--- src/rtl/pll_reset_sequencer.sv ---
// pll_reset_sequencer
//   Supervises the 27 MHz -> 81 MHz PLL from the crystal domain. It pulses the
//   PLL reset, then waits for lock with a timeout and a bounded number of
//   attempts. Lock must then stay stable for a full window before downstream
//   system reset is released. A lock loss or a software relock request starts
//   the sequence again. Repeated timeouts latch FAULT until rst_n.
//
// Ports
//   clkin       in   27 MHz crystal clock, all logic on its rising edge
//   rst_n       in   asynchronous active-low reset
//   pll_lock    in   raw PLL lock, asynchronous to clkin
//   relock_req  in   single-cycle re-sequence request, honoured only in RUN
//   pll_reset   out  PLL RESET input, active high
//   sys_rst_n   out  active-low reset for the 81 MHz logic. It asserts
//                    asynchronously with rst_n and deasserts on clkin.
//   ready       out  high only in RUN
//   fault       out  high only in FAULT, latched until rst_n
//   loss_cnt    out  saturating count of lock losses seen in RUN
//   retry_cnt   out  saturating count of lock-wait timeouts
//
// Configuration
//   PLL_SEQ_STATUS_EN : when defined, loss_cnt/retry_cnt are real counters.
//                       When undefined, both ports read 8'd0 and no counter
//                       flops are built.

module pll_reset_sequencer #(
  parameter int unsigned RST_CYCLES    = 16,
  parameter int unsigned LOCK_TIMEOUT  = 270000,
  parameter int unsigned STABLE_CYCLES = 27000,
  parameter int unsigned MAX_RETRIES   = 4,
  parameter int unsigned CNT_W         = 20
) (
  input  logic       clkin,
  input  logic       rst_n,
  input  logic       pll_lock,
  input  logic       relock_req,
  output logic       pll_reset,
  output logic       sys_rst_n,
  output logic       ready,
  output logic       fault,
  output logic [7:0] loss_cnt,
  output logic [7:0] retry_cnt
);

  localparam int unsigned ATT_W     = 4;
  localparam int unsigned ATT_CMP_W = ATT_W + 1;
  localparam int unsigned STAT_W    = 8;

  localparam logic [CNT_W-1:0]     RST_LAST    = CNT_W'(RST_CYCLES - 1);
  localparam logic [CNT_W-1:0]     LOCK_LAST   = CNT_W'(LOCK_TIMEOUT - 1);
  localparam logic [CNT_W-1:0]     STABLE_LAST = CNT_W'(STABLE_CYCLES - 1);
  localparam logic [ATT_CMP_W-1:0] ATT_LIMIT   = ATT_CMP_W'(MAX_RETRIES);

  typedef enum logic [2:0] {
    ST_RESET_PLL = 3'd0,
    ST_WAIT_LOCK = 3'd1,
    ST_STABLE    = 3'd2,
    ST_RUN       = 3'd3,
    ST_FAULT     = 3'd4
  } state_e;

  state_e             state_q, state_d;
  logic [CNT_W-1:0]   cnt_q, cnt_d;
  logic [ATT_W-1:0]   att_q, att_d;
  logic [1:0]         sync_q;
  logic               lock_s;

  logic pll_reset_q, pll_reset_d;
  logic sys_rst_n_q, sys_rst_n_d;
  logic ready_q,     ready_d;
  logic fault_q,     fault_d;

  // Two-flop synchronizer for the asynchronous lock input
  always_ff @(posedge clkin or negedge rst_n) begin
    if (!rst_n) begin
      sync_q <= 2'b00;
    end else begin
      sync_q <= {sync_q[0], pll_lock};
    end
  end

  assign lock_s = sync_q[1];

  // State register together with the shared phase counter and attempt counter
  always_ff @(posedge clkin or negedge rst_n) begin
    if (!rst_n) begin
      state_q <= ST_RESET_PLL;
      cnt_q   <= '0;
      att_q   <= '0;
    end else begin
      state_q <= state_d;
      cnt_q   <= cnt_d;
      att_q   <= att_d;
    end
  end

  // Next-state logic. The phase counter clears on every state change.
  always_comb begin
    state_d = state_q;
    cnt_d   = cnt_q + CNT_W'(1);
    att_d   = att_q;

    unique case (state_q)
      ST_RESET_PLL: begin
        if (cnt_q == RST_LAST) begin
          state_d = ST_WAIT_LOCK;
        end
      end

      ST_WAIT_LOCK: begin
        if (lock_s) begin
          state_d = ST_STABLE;
        end else if (cnt_q == LOCK_LAST) begin
          // Timed-out attempt; the old attempt count decides retry vs fault
          att_d = att_q + ATT_W'(1);
          if (({1'b0, att_q} + ATT_CMP_W'(1)) == ATT_LIMIT) begin
            state_d = ST_FAULT;
          end else begin
            state_d = ST_RESET_PLL;
          end
        end
      end

      ST_STABLE: begin
        // A lock glitch gives a fresh lock-wait budget and does not count as a timeout
        if (!lock_s) begin
          state_d = ST_WAIT_LOCK;
        end else if (cnt_q == STABLE_LAST) begin
          state_d = ST_RUN;
          att_d   = '0;
        end
      end

      ST_RUN: begin
        cnt_d = cnt_q;
        if (!lock_s || relock_req) begin
          state_d = ST_RESET_PLL;
        end
      end

      ST_FAULT: begin
        cnt_d = cnt_q;
      end

      default: begin
        state_d = ST_RESET_PLL;
      end
    endcase

    if (state_d != state_q) begin
      cnt_d = '0;
    end
  end

  // Output decode from the upcoming state, so outputs move on the transition edge
  always_comb begin
    pll_reset_d = 1'b0;
    sys_rst_n_d = 1'b0;
    ready_d     = 1'b0;
    fault_d     = 1'b0;

    unique case (state_d)
      ST_RESET_PLL: pll_reset_d = 1'b1;
      ST_WAIT_LOCK: pll_reset_d = 1'b0;
      ST_STABLE:    pll_reset_d = 1'b0;
      ST_RUN: begin
        sys_rst_n_d = 1'b1;
        ready_d     = 1'b1;
      end
      ST_FAULT: begin
        pll_reset_d = 1'b1;
        fault_d     = 1'b1;
      end
      default:      pll_reset_d = 1'b1;
    endcase
  end

  // Output registers; sys_rst_n asserts asynchronously with rst_n
  always_ff @(posedge clkin or negedge rst_n) begin
    if (!rst_n) begin
      pll_reset_q <= 1'b1;
      sys_rst_n_q <= 1'b0;
      ready_q     <= 1'b0;
      fault_q     <= 1'b0;
    end else begin
      pll_reset_q <= pll_reset_d;
      sys_rst_n_q <= sys_rst_n_d;
      ready_q     <= ready_d;
      fault_q     <= fault_d;
    end
  end

  assign pll_reset = pll_reset_q;
  assign sys_rst_n = sys_rst_n_q;
  assign ready     = ready_q;
  assign fault     = fault_q;

`ifdef PLL_SEQ_STATUS_EN
  logic              loss_ev_c;
  logic              timeout_ev_c;
  logic [STAT_W-1:0] loss_cnt_q;
  logic [STAT_W-1:0] retry_cnt_q;

  // A lock loss in RUN takes priority over a coincident relock request
  assign loss_ev_c    = (state_q == ST_RUN) && !lock_s;
  assign timeout_ev_c = (state_q == ST_WAIT_LOCK) && !lock_s && (cnt_q == LOCK_LAST);

  // Saturating status counters, cleared only by rst_n
  always_ff @(posedge clkin or negedge rst_n) begin
    if (!rst_n) begin
      loss_cnt_q  <= '0;
      retry_cnt_q <= '0;
    end else begin
      if (loss_ev_c && (loss_cnt_q != {STAT_W{1'b1}})) begin
        loss_cnt_q <= loss_cnt_q + STAT_W'(1);
      end
      if (timeout_ev_c && (retry_cnt_q != {STAT_W{1'b1}})) begin
        retry_cnt_q <= retry_cnt_q + STAT_W'(1);
      end
    end
  end

  assign loss_cnt  = loss_cnt_q;
  assign retry_cnt = retry_cnt_q;
`else
  assign loss_cnt  = STAT_W'(0);
  assign retry_cnt = STAT_W'(0);
`endif

endmodule

--- config.mk ---
export PLATFORM = asap7
export DESIGN_NAME = pll_reset_sequencer
export DESIGN_NICKNAME = d
export VERILOG_FILES = /design/src/rtl/pll_reset_sequencer.sv
export SDC_FILE = /design/constraint.sdc
export NUM_CORES = 1
export LEC_CHECK = 0
export BUFFER_PORTS_ARGS = -buffer_cell BUFx2_ASAP7_75t_R
export CAP_MARGIN = 20
export CORE_MARGIN = 1.2
export CORE_UTILIZATION = 45
export CORNER = WC
export CTS_BUF_LIST = BUFx4_ASAP7_75t_R
export DETAILED_ROUTE_END_ITERATION = 16
export GPL_TIMING_DRIVEN = 0
export PLACE_DENSITY_LB_ADDON = 0.1
export SYNTH_ARGS = -nofsm -noshare
export SYNTH_HDL_FRONTEND = slang
export SYNTH_SLANG_ARGS = --single-unit
export TNS_END_PERCENT = 100
--- constraint.sdc ---
# times in ps, capacitances in fF
create_clock -name clkin -period 540 [get_ports clkin]
set_input_delay 27 -clock clkin [delete_from_list [all_inputs] [get_ports clkin]]
set_output_delay 27 -clock clkin [all_outputs]
set_load 3 [all_outputs]
## Word-level counts from Yosys, hierarchy flattened

Index checks and enable logic that the tools add are counted.

- Memory bits (read-only): 0
- RAM bits: 0
- Output and inout bits: 20
- Bits in latches: 0
- Input bits: 4
- Flip-flop bits (word level): 32
- Word-level logic and storage cells: 53
- Memories: 0

- Muxes and demuxes: 18
- Reductions and logical operators: 7
- Add/subtract/negate cells: 3
- Shift-type cells: 0
- Multipliers: 0
- Div/mod/pow operators: 0
- Equal/unequal tests: 18
- Magnitude comparators: 0
- Bitwise gates (word level): 0

Operators by type and width:

| kind | number |
|---|---|
| 2-to-1 mux 20 bit | 2 |
| 2-to-1 mux 3 bit | 7 |
| adder 20 x 1 -> 20 bit (second input constant) | 1 |
| == test 20 x 15 -> 1 bit (second input constant) | 1 |
| == test 20 x 19 -> 1 bit (second input constant) | 1 |
| == test 20 x 4 -> 1 bit (second input constant) | 1 |
| 2-to-1 mux 4 bit | 4 |
| one-hot mux 3 bit (5 select lines) | 1 |
| == test 3 x 2 -> 1 bit (second input constant) | 4 |
| inequality test 2 bit (second input constant) | 4 |
| one-hot mux 4 bit (2 select lines) | 1 |
| == test 3 x 1 -> 1 bit (second input constant) | 2 |
| == test 3 bit (second input constant) | 2 |
| adder 4 x 1 -> 5 bit (second input constant) | 1 |
| == test 5 x 3 -> 1 bit (second input constant) | 1 |
| AND reduction 5 bit | 1 |
| adder 4 x 1 -> 4 bit (second input constant) | 1 |
| zero test 3 bit | 1 |
| 2-to-1 mux 1 bit | 3 |
| inequality test 3 bit | 1 |
| OR reduction 3 bit | 1 |
| inequality test 2 x 1 -> 1 bit (second input constant) | 1 |
| nonzero test 2 bit | 1 |
| OR reduction 2 bit | 1 |
| other kinds (2) | 2 |

## Logic depth before layout (Yosys ltp)

Gate-level depths: netlist of run 1.

- Depth in word-level cells: 9
- Mapped depth: 9
- Depth with buffers taken out: 6

## Worst setup path before layout of run 1

OpenSTA, ideal clock, no wires.

- Path kind: flip-flop to flip-flop
- From: register cnt_q[0]
- To: register cnt_q[6]
- Path slack: 18.9 ps
- Clock period less this slack: 521.1 ps
- Setup time: 10.6 ps
- Path buffers: 2
- Data arrival time: 510.5 ps
- Stages on the path, launching flop included: 9
- Data required time: 529.4 ps
- Cells stage by stage: DFFASRHQNx1 OR4x1 OR4x1 OA21x2 OA211x2 AO21x1 BUFx6f OA211x2 BUFx6f

- Word-level cells in the longest chain between the ends: 6
- Elaborated cells between the ends (all ways): 14
- Those cells by class: add/sub (1); eq/ne (5); mux (8)

Ends and longest elaborated chain:

| item | RTL line | RTL |
|---|---|---|
| from (decl) | 63 | `logic [CNT_W-1:0] cnt_q, cnt_d;` |
| from (signal assigned) | 92 | `cnt_q <= cnt_d;` |
| == test 20 x 15 -> 1 bit or == test 20 x 19 -> 1 bit (tied branches) | 128, 113 |  |
| 2-to-1 mux 3 bit, on equally long branches | 128, 113 |  |
| 2-to-1 mux 3 bit, on equally long branches | 126, 111 |  |
| one-hot mux 3 bit (5 select lines) | 103 | `unique case (state_q)` |
| inequality test 3 bit | 150 | `if (state_d != state_q) begin` |
| inequality test 2 x 1 -> 1 bit (no source line) or 2-to-1 mux 20 bit (tied branches) | - |  |

Parallel ways exist; a longest one is shown, timed or not. The select of a mux whose other input is x is not followed.
A chain may end at the register's enable or synchronous reset.

## Worst setup path after layout of run 1

- From: register cnt_q[1]
- To: register cnt_q[6]

The elaborated chain is that of the path after synthesis.

==> run_results.csv, run 1 <==
group,metric,value,unit
final_layout,syn_to_final_growth,21.0,%
route,post_drt_wl_per_cell,1.46,um
final_layout,fin_area,32.9,um^2
grt,grt_pass1_wl,767,um
synthesis,synth.most_common_cell,"DFFASRHQNx1",
worst_setup_path,cp_max_fo,10,
route,drt_iter0_drc,55,
clock_tree,path_clk_slew,30,ps
route,vias,1957,
synthesis,synth.yosys.seq_area_share,0.432,
clock_tree,cts_max_path_buffers,2,
clock_tree,tritoncts,"done",
synthesis,syn_avg_cell_area,0.136,um^2
synthesis,synth_top_area_frac,0.432,
power_and_ir_drop,pwr_density_cell,4280,nW/um^2
worst_setup_path,worstReg2RegEnd,"cnt_q[6]",
final_layout,multi_input_comb_area,12.4,um^2
route,ant_nets,0,
timing,final_max_slew_viol_count,0,
timing,finalClockSkew,4.63,ps
final_layout,antenna_cells,0,
timing,setup_ws,14.0,ps
placed_design,place_area,31.3,um^2
synthesis,synth-seq-cells,31,
synthesis,yosysWarnings,1,
die,die-height,10.2,um
final_layout,drive_gt1_frac,0.298,
power_and_ir_drop,total_power,141,uW
synthesis,syn_area,27.2,um^2
route,dr_wl_m4,43,um
timing,fin_hold_ws,8.12,ps
worst_setup_path,required,612,ps
synthesis,yosys.area.top_type,"DFFASRHQNx1",
power_and_ir_drop,leakagePower,355,nW
route,totalWireLength,478,um
worst_setup_path,r2r_setup_slack,14,ps
route,first_pass_iters,2,
route,route.detailed.drc,0,
die,die_x,10.2,um
flow_run,max_cap_violations,0,
grt,grt_usage,0.0583,
timing,min_period_over_period,0.974,
worst_setup_path,reg2regPathDepth,8,
placed_design,routabilityCongestion,0.534,
worst_setup_path,cp-start-kind,"flip-flop",
grt,grt_pass1_vias,1724,
placed_design,dp_cells,308,
timing,hold_violations,0,
worst_setup_path,end_kind,"flip-flop",
clock_tree,htree_levels,2,
placed_design,dp_hpwl,341,um
clock_tree,cts_sinks,31,
timing,setup_viol,0,
clock_tree,numCtsBuffers,5,
timing,min_period,526,ps
clock_tree,cts_resized,0,
final_layout,finalNonFillerCells,328,
die,core,58.4,um^2
outcome,status,"finished clean",
die,start_util,0.466,
hold_path,hp-class,"primary input to async pin",
timing,slew_headroom,0.353,
grt,grt_max_degree,32,
synthesis,synthCells,200,
route,dr_wl_m3,221,um
final_layout,register_area,11.8,um^2
timing,tightest_slew,207,ps
power_and_ir_drop,ir_worst_vdd,1450,uV
synthesis,synthArstFlopShare,1.00,
route,viasPerCell,5.97,
placed_design,place_ws,-4.38,ps
final_layout,fillers,339,
worst_setup_path,crit_type,"flip-flop to flip-flop",
die,die-area,103,um^2
clock_tree,cts-root-buf,"BUFx4",
synthesis,ys.flop_type,"DFFASRHQNx1",
synthesis,synth_cell_type_count,26,
worst_setup_path,reg2reg_from,"cnt_q[1]",
worst_setup_path,cp.arrival,598,ps
grt,gr-total-overflow,0,
synthesis,synth_common_cells,"31 x DFFASRHQNx1, 25 x BUFx2, 20 x INVx1",
placed_design,port_buffers,7,
die,pin_count,24,
timing,grt_setup_unrepaired,"false",
final_layout,num-nets-final,275,
timing,fmax,1.90,GHz
route,wl_m2,194,um
clock_tree,clk_latency,77,ps
synthesis,synth_area_leaders,"DFFASRHQNx1 43%, BUFx2 6.7%, OR4x1 4.9%, AND3x1 4.8%, NAND2x1 4.8%",
die,row_count,28,
## final cells by class
cell class              instances  share of cell area
plain buffers                  27              0.0642
clock buffers                   6              0.0186
clock inverters                 2             0.00354
inverters                      20              0.0266
multi-input cells             120               0.376
flip-flops and latches         31               0.357
well taps                      56              0.0496
tie cells                      47              0.0625
repair buffers                 19              0.0421
## layout by cell type (no fill, tap or decap), types with 6 or more instances in the layout
cell          n
BUFx2        44
DFFASRHQNx1  31
TIEHIx1      31
INVx1        20
TIELOx1      16
NAND2x1      15
AND3x1       15
OR3x1        13
OR4x1        13
AO21x1       10
AND2x2        9
OR5x1         7
OAI21x1       6
BUFx4         6
## through the flow
stage / utilization / setup TNS (ps)
4_1_cts: 0.561 / 0
5_1_grt: 0.564 / 0
3_3_place_gp: 0.536 / -37.5
2_1_floorplan: - / 0
6_report: 0.564 / 0
3_5_place_dp: 0.536 / -13.5
## flip-flops by register name, indices dropped and copies added (netlist names)
name and flops:
cnt_q 20, att_q 4, state_q 2, sync_q 2, fault 1, pll_reset 1, ready 1
## per-layer routing
layer / vias to the layer above / part of all wire / global-route usage
M2: 1074 / 0.41 / 0.133
M6: 0 / 0 / 0
M3: 101 / 0.46 / 0.113
M5: 0 / 0.038 / 0.0212
M1: 767 / - / -
M7: - / 0 / 0
M4: 15 / 0.090 / 0.0188
## power breakdown
part           leakage, nW  switching (mW)  total, mW  internal (mW)
clock network         11.3          0.0176     0.0340         0.0163
logic                  283          0.0304     0.0586         0.0279
registers             60.4         0.00491     0.0482         0.0432
total                  355          0.0529      0.141         0.0875
## worst max-delay path, stage by stage, from the launching register on
cell	delay (ps)
DFFASRHQNx1	111
OR4x1	71
OR4x1	74
OA21x2	43
OA211x2	57
AO21x1	42
BUFx6f	36
OA211x2	58
BUFx6f	27
## how the worst max path moves through the flow
stage / start / to / slack (ps) / cells after the start
after floorplan: cnt_q[0] / cnt_q[6] / 19 / 8
after global placement: cnt_q[9] / cnt_q[15] / -8 / 7
after detailed placement: cnt_q[9] / cnt_q[15] / -4 / 7
after CTS: cnt_q[1] / cnt_q[6] / 3 / 8
after global routing: cnt_q[1] / cnt_q[6] / 2 / 8
final: cnt_q[1] / cnt_q[6] / 14 / 8
## cells by family (layout without fill, tap and decap cells)
kind of cell           after synthesis  count (layout)  synth area share
AND/OR/NAND/NOR                     90              90             0.318
buffers and inverters               47              74             0.110
AO/OA/AOI/OAI                       25              25             0.107
XOR/XNOR                             5               5            0.0295
flip-flops                          31              31             0.432
other                                2              47           0.00322
## what timing repair did
| action | 4_1_cts | 5_1_grt |
|---|---|---|
| setup buffers | 6 | 2 |
| gates cloned | 0 | 0 |
| endpoints found under the setup margin | 8 | 8 |
| endpoints found under the hold margin | 31 | 0 |
| hold buffers | 4 | 0 |
| pin swaps | 0 | 1 |
No activity file was read; power rests on OpenSTA's default activity.
==> run 2, diff against run 1 <==
Settings changed: CORE_UTILIZATION 45 to 40.
==> run 2 against run 1 <==
Wire length decreased by 0.63%. Flip-flop and latch count did not move. Combinational power rose by 1%. Critical endpoint unchanged.
==> run_results.csv, run 2 (synthesis results as in run 1) <==
group,metric,value,unit
timing,setup_ws,15.1,ps
die,die-area,113,um^2
timing,setup_viol,0,
grt,grt_usage,0.0559,
final_layout,top_regs,"cnt_q (20), att_q (4)",
clock_tree,htree_levels,2,
clock_tree,clk_latency,78,ps
worst_setup_path,crit_buf_inv,2,
hold_path,hp-class,"primary input to async pin",
worst_setup_path,cp-start-kind,"flip-flop",
final_layout,finalNonFillerCells,333,
final_layout,fillers,383,
route,viasPerCell,5.77,
worst_setup_path,cp_slowest_stage_delay,113,ps
route,totalWireLength,475,um
final_layout,regMostFlops,"cnt_q",
clock_tree,numCtsBuffers,5,
worst_setup_path,cp.arrival,602,ps
final_layout,final_cell_mix,"45 x BUFx2, 31 x DFFASRHQNx1, 31 x TIEHIx1, 20 x INVx1, 16 x TIELOx1",
route,first_pass_iters,4,
die,pin_count,24,
placed_design,port_buffers,7,
route,vias,1921,
grt,grt_max_degree,32,
final_layout,final_common_cell,"BUFx2",
clock_tree,path_clk_slew,30,ps
timing,min_period,525,ps
route,dr_wl_m4,40,um
route,route.detailed.drc,0,
clock_tree,cts_sinks,31,
worst_setup_path,critical_path.top_delay_family,"compound AO/OA/AOI/OAI gates",
grt,grt_pass1_wl,806,um
placed_design,dp_cells,310,
route,dr_wl_m3,230,um
placed_design,dp_hpwl,347,um
timing,tightest_slew,210,ps
worst_setup_path,crit_type,"flip-flop to flip-flop",
flow_run,max_cap_violations,0,
worst_setup_path,worstReg2RegEnd,"cnt_q[6]",
worst_setup_path,crit_chain,"OR4x1 -> OR4x1 -> OA21x2 -> OA211x2 -> AO21x1 -> BUFx6f -> OA211x2 -> BUFx6f",
final_layout,multi_input_comb_area,12.4,um^2
timing,hold_violations,0,
worst_setup_path,required,617,ps
outcome,status,"finished clean",
timing,final_max_slew_viol_count,0,
timing,grt_setup_unrepaired,"false",
die,start_util,0.426,
placed_design,place_ws,-5.17,ps
worst_setup_path,cp_max_fo,10,
power_and_ir_drop,pwr_density_cell,4340,nW/um^2
worst_setup_path,r2r_setup_slack,15,ps
final_layout,syn_to_final_growth,22.3,%
final_layout,drive_gt1_frac,0.305,
final_layout,register_area,11.8,um^2
worst_setup_path,reg2regPathDepth,8,
die,die-height,10.6,um
route,post_drt_wl_per_cell,1.43,um
timing,min_period_over_period,0.972,
clock_tree,tritoncts,"done",
timing,fmax,1.91,GHz
final_layout,num-nets-final,278,
power_and_ir_drop,total_power,144,uW
timing,setup-tns-final,0,ps
timing,finalClockSkew,5.75,ps
clock_tree,cts-root-buf,"BUFx4",
final_layout,antenna_cells,0,
die,die_x,10.6,um
die,core,63.8,um^2
route,highest_layer,"M5",
final_layout,fin_area,33.3,um^2
power_and_ir_drop,leakagePower,361,nW
timing,slew_headroom,0.342,
final_layout,largest_reg_flops,20,
placed_design,place_area,31.4,um^2
worst_setup_path,critPathSlowestCell,"DFFASRHQNx1",
die,row_count,29,
route,wl_m2,191,um
route,ant_nets,0,
route,drt_iter0_drc,55,
worst_setup_path,reg2reg_from,"cnt_q[2]",
power_and_ir_drop,ir_worst_vdd,1810,uV
grt,gr-total-overflow,0,
worst_setup_path,end_kind,"flip-flop",
clock_tree,cts_max_path_buffers,2,
grt,grt_pass1_vias,1752,
placed_design,routabilityCongestion,0.525,
## run 2: area by class of cell
class / instances / share of cell area
plain buffers: 27 / 0.0644
clock buffers: 7 / 0.0215
clock inverters: 1 / 0.00175
inverters: 20 / 0.0263
multi-input cells: 120 / 0.372
flip-flops and latches: 31 / 0.353
well taps: 58 / 0.0509
tie cells: 47 / 0.0618
repair buffers: 22 / 0.0482
## run 2: layer usage
metal | vias to the layer above | global-route usage
M1 | 773 | -
M6 | 0 | 0
M2 | 1046 | 0.124
M4 | 19 | 0.0244
M5 | 0 | 0.0167
M7 | - | 0
M3 | 83 | 0.108
## run 2: worst max-delay path by stage
stage / slack [ps] / start / cells after the start / end
global route: 0.6 / cnt_q[2] / 8 / cnt_q[6]
CTS: 0.1 / cnt_q[2] / 8 / cnt_q[6]
floorplan: 19 / cnt_q[0] / 8 / cnt_q[6]
global placement: -5 / cnt_q[9] / 7 / cnt_q[13]
finish: 15 / cnt_q[2] / 8 / cnt_q[6]
detailed placement: -5 / cnt_q[9] / 7 / cnt_q[18]
## run 2: repair_timing
item	4_1_cts	5_1_grt
endpoints found under the setup margin	10	11
hold endpoints to repair	31	0
pin swaps	0	2
setup buffers	4	7
hold buffers	4	0
gates resized for setup	0	2
## run 2: through the flow
step,hold WS (ps),util
3_5_place_dp,33.9,0.491
2_1_floorplan,-15.8,-
5_1_grt,14.3,0.521
4_1_cts,10.6,0.512
3_3_place_gp,33.8,0.491
6_report,9.85,0.521
## run 2: power by group
group / leakage (nW) / switching [mW] / internal (mW) / total (mW)
clock: 12.3 / 0.0173 / 0.0185 / 0.0358
combinational: 288 / 0.0300 / 0.0292 / 0.0594
sequential: 60.4 / 0.00563 / 0.0433 / 0.0489
total: 361 / 0.0529 / 0.0909 / 0.144
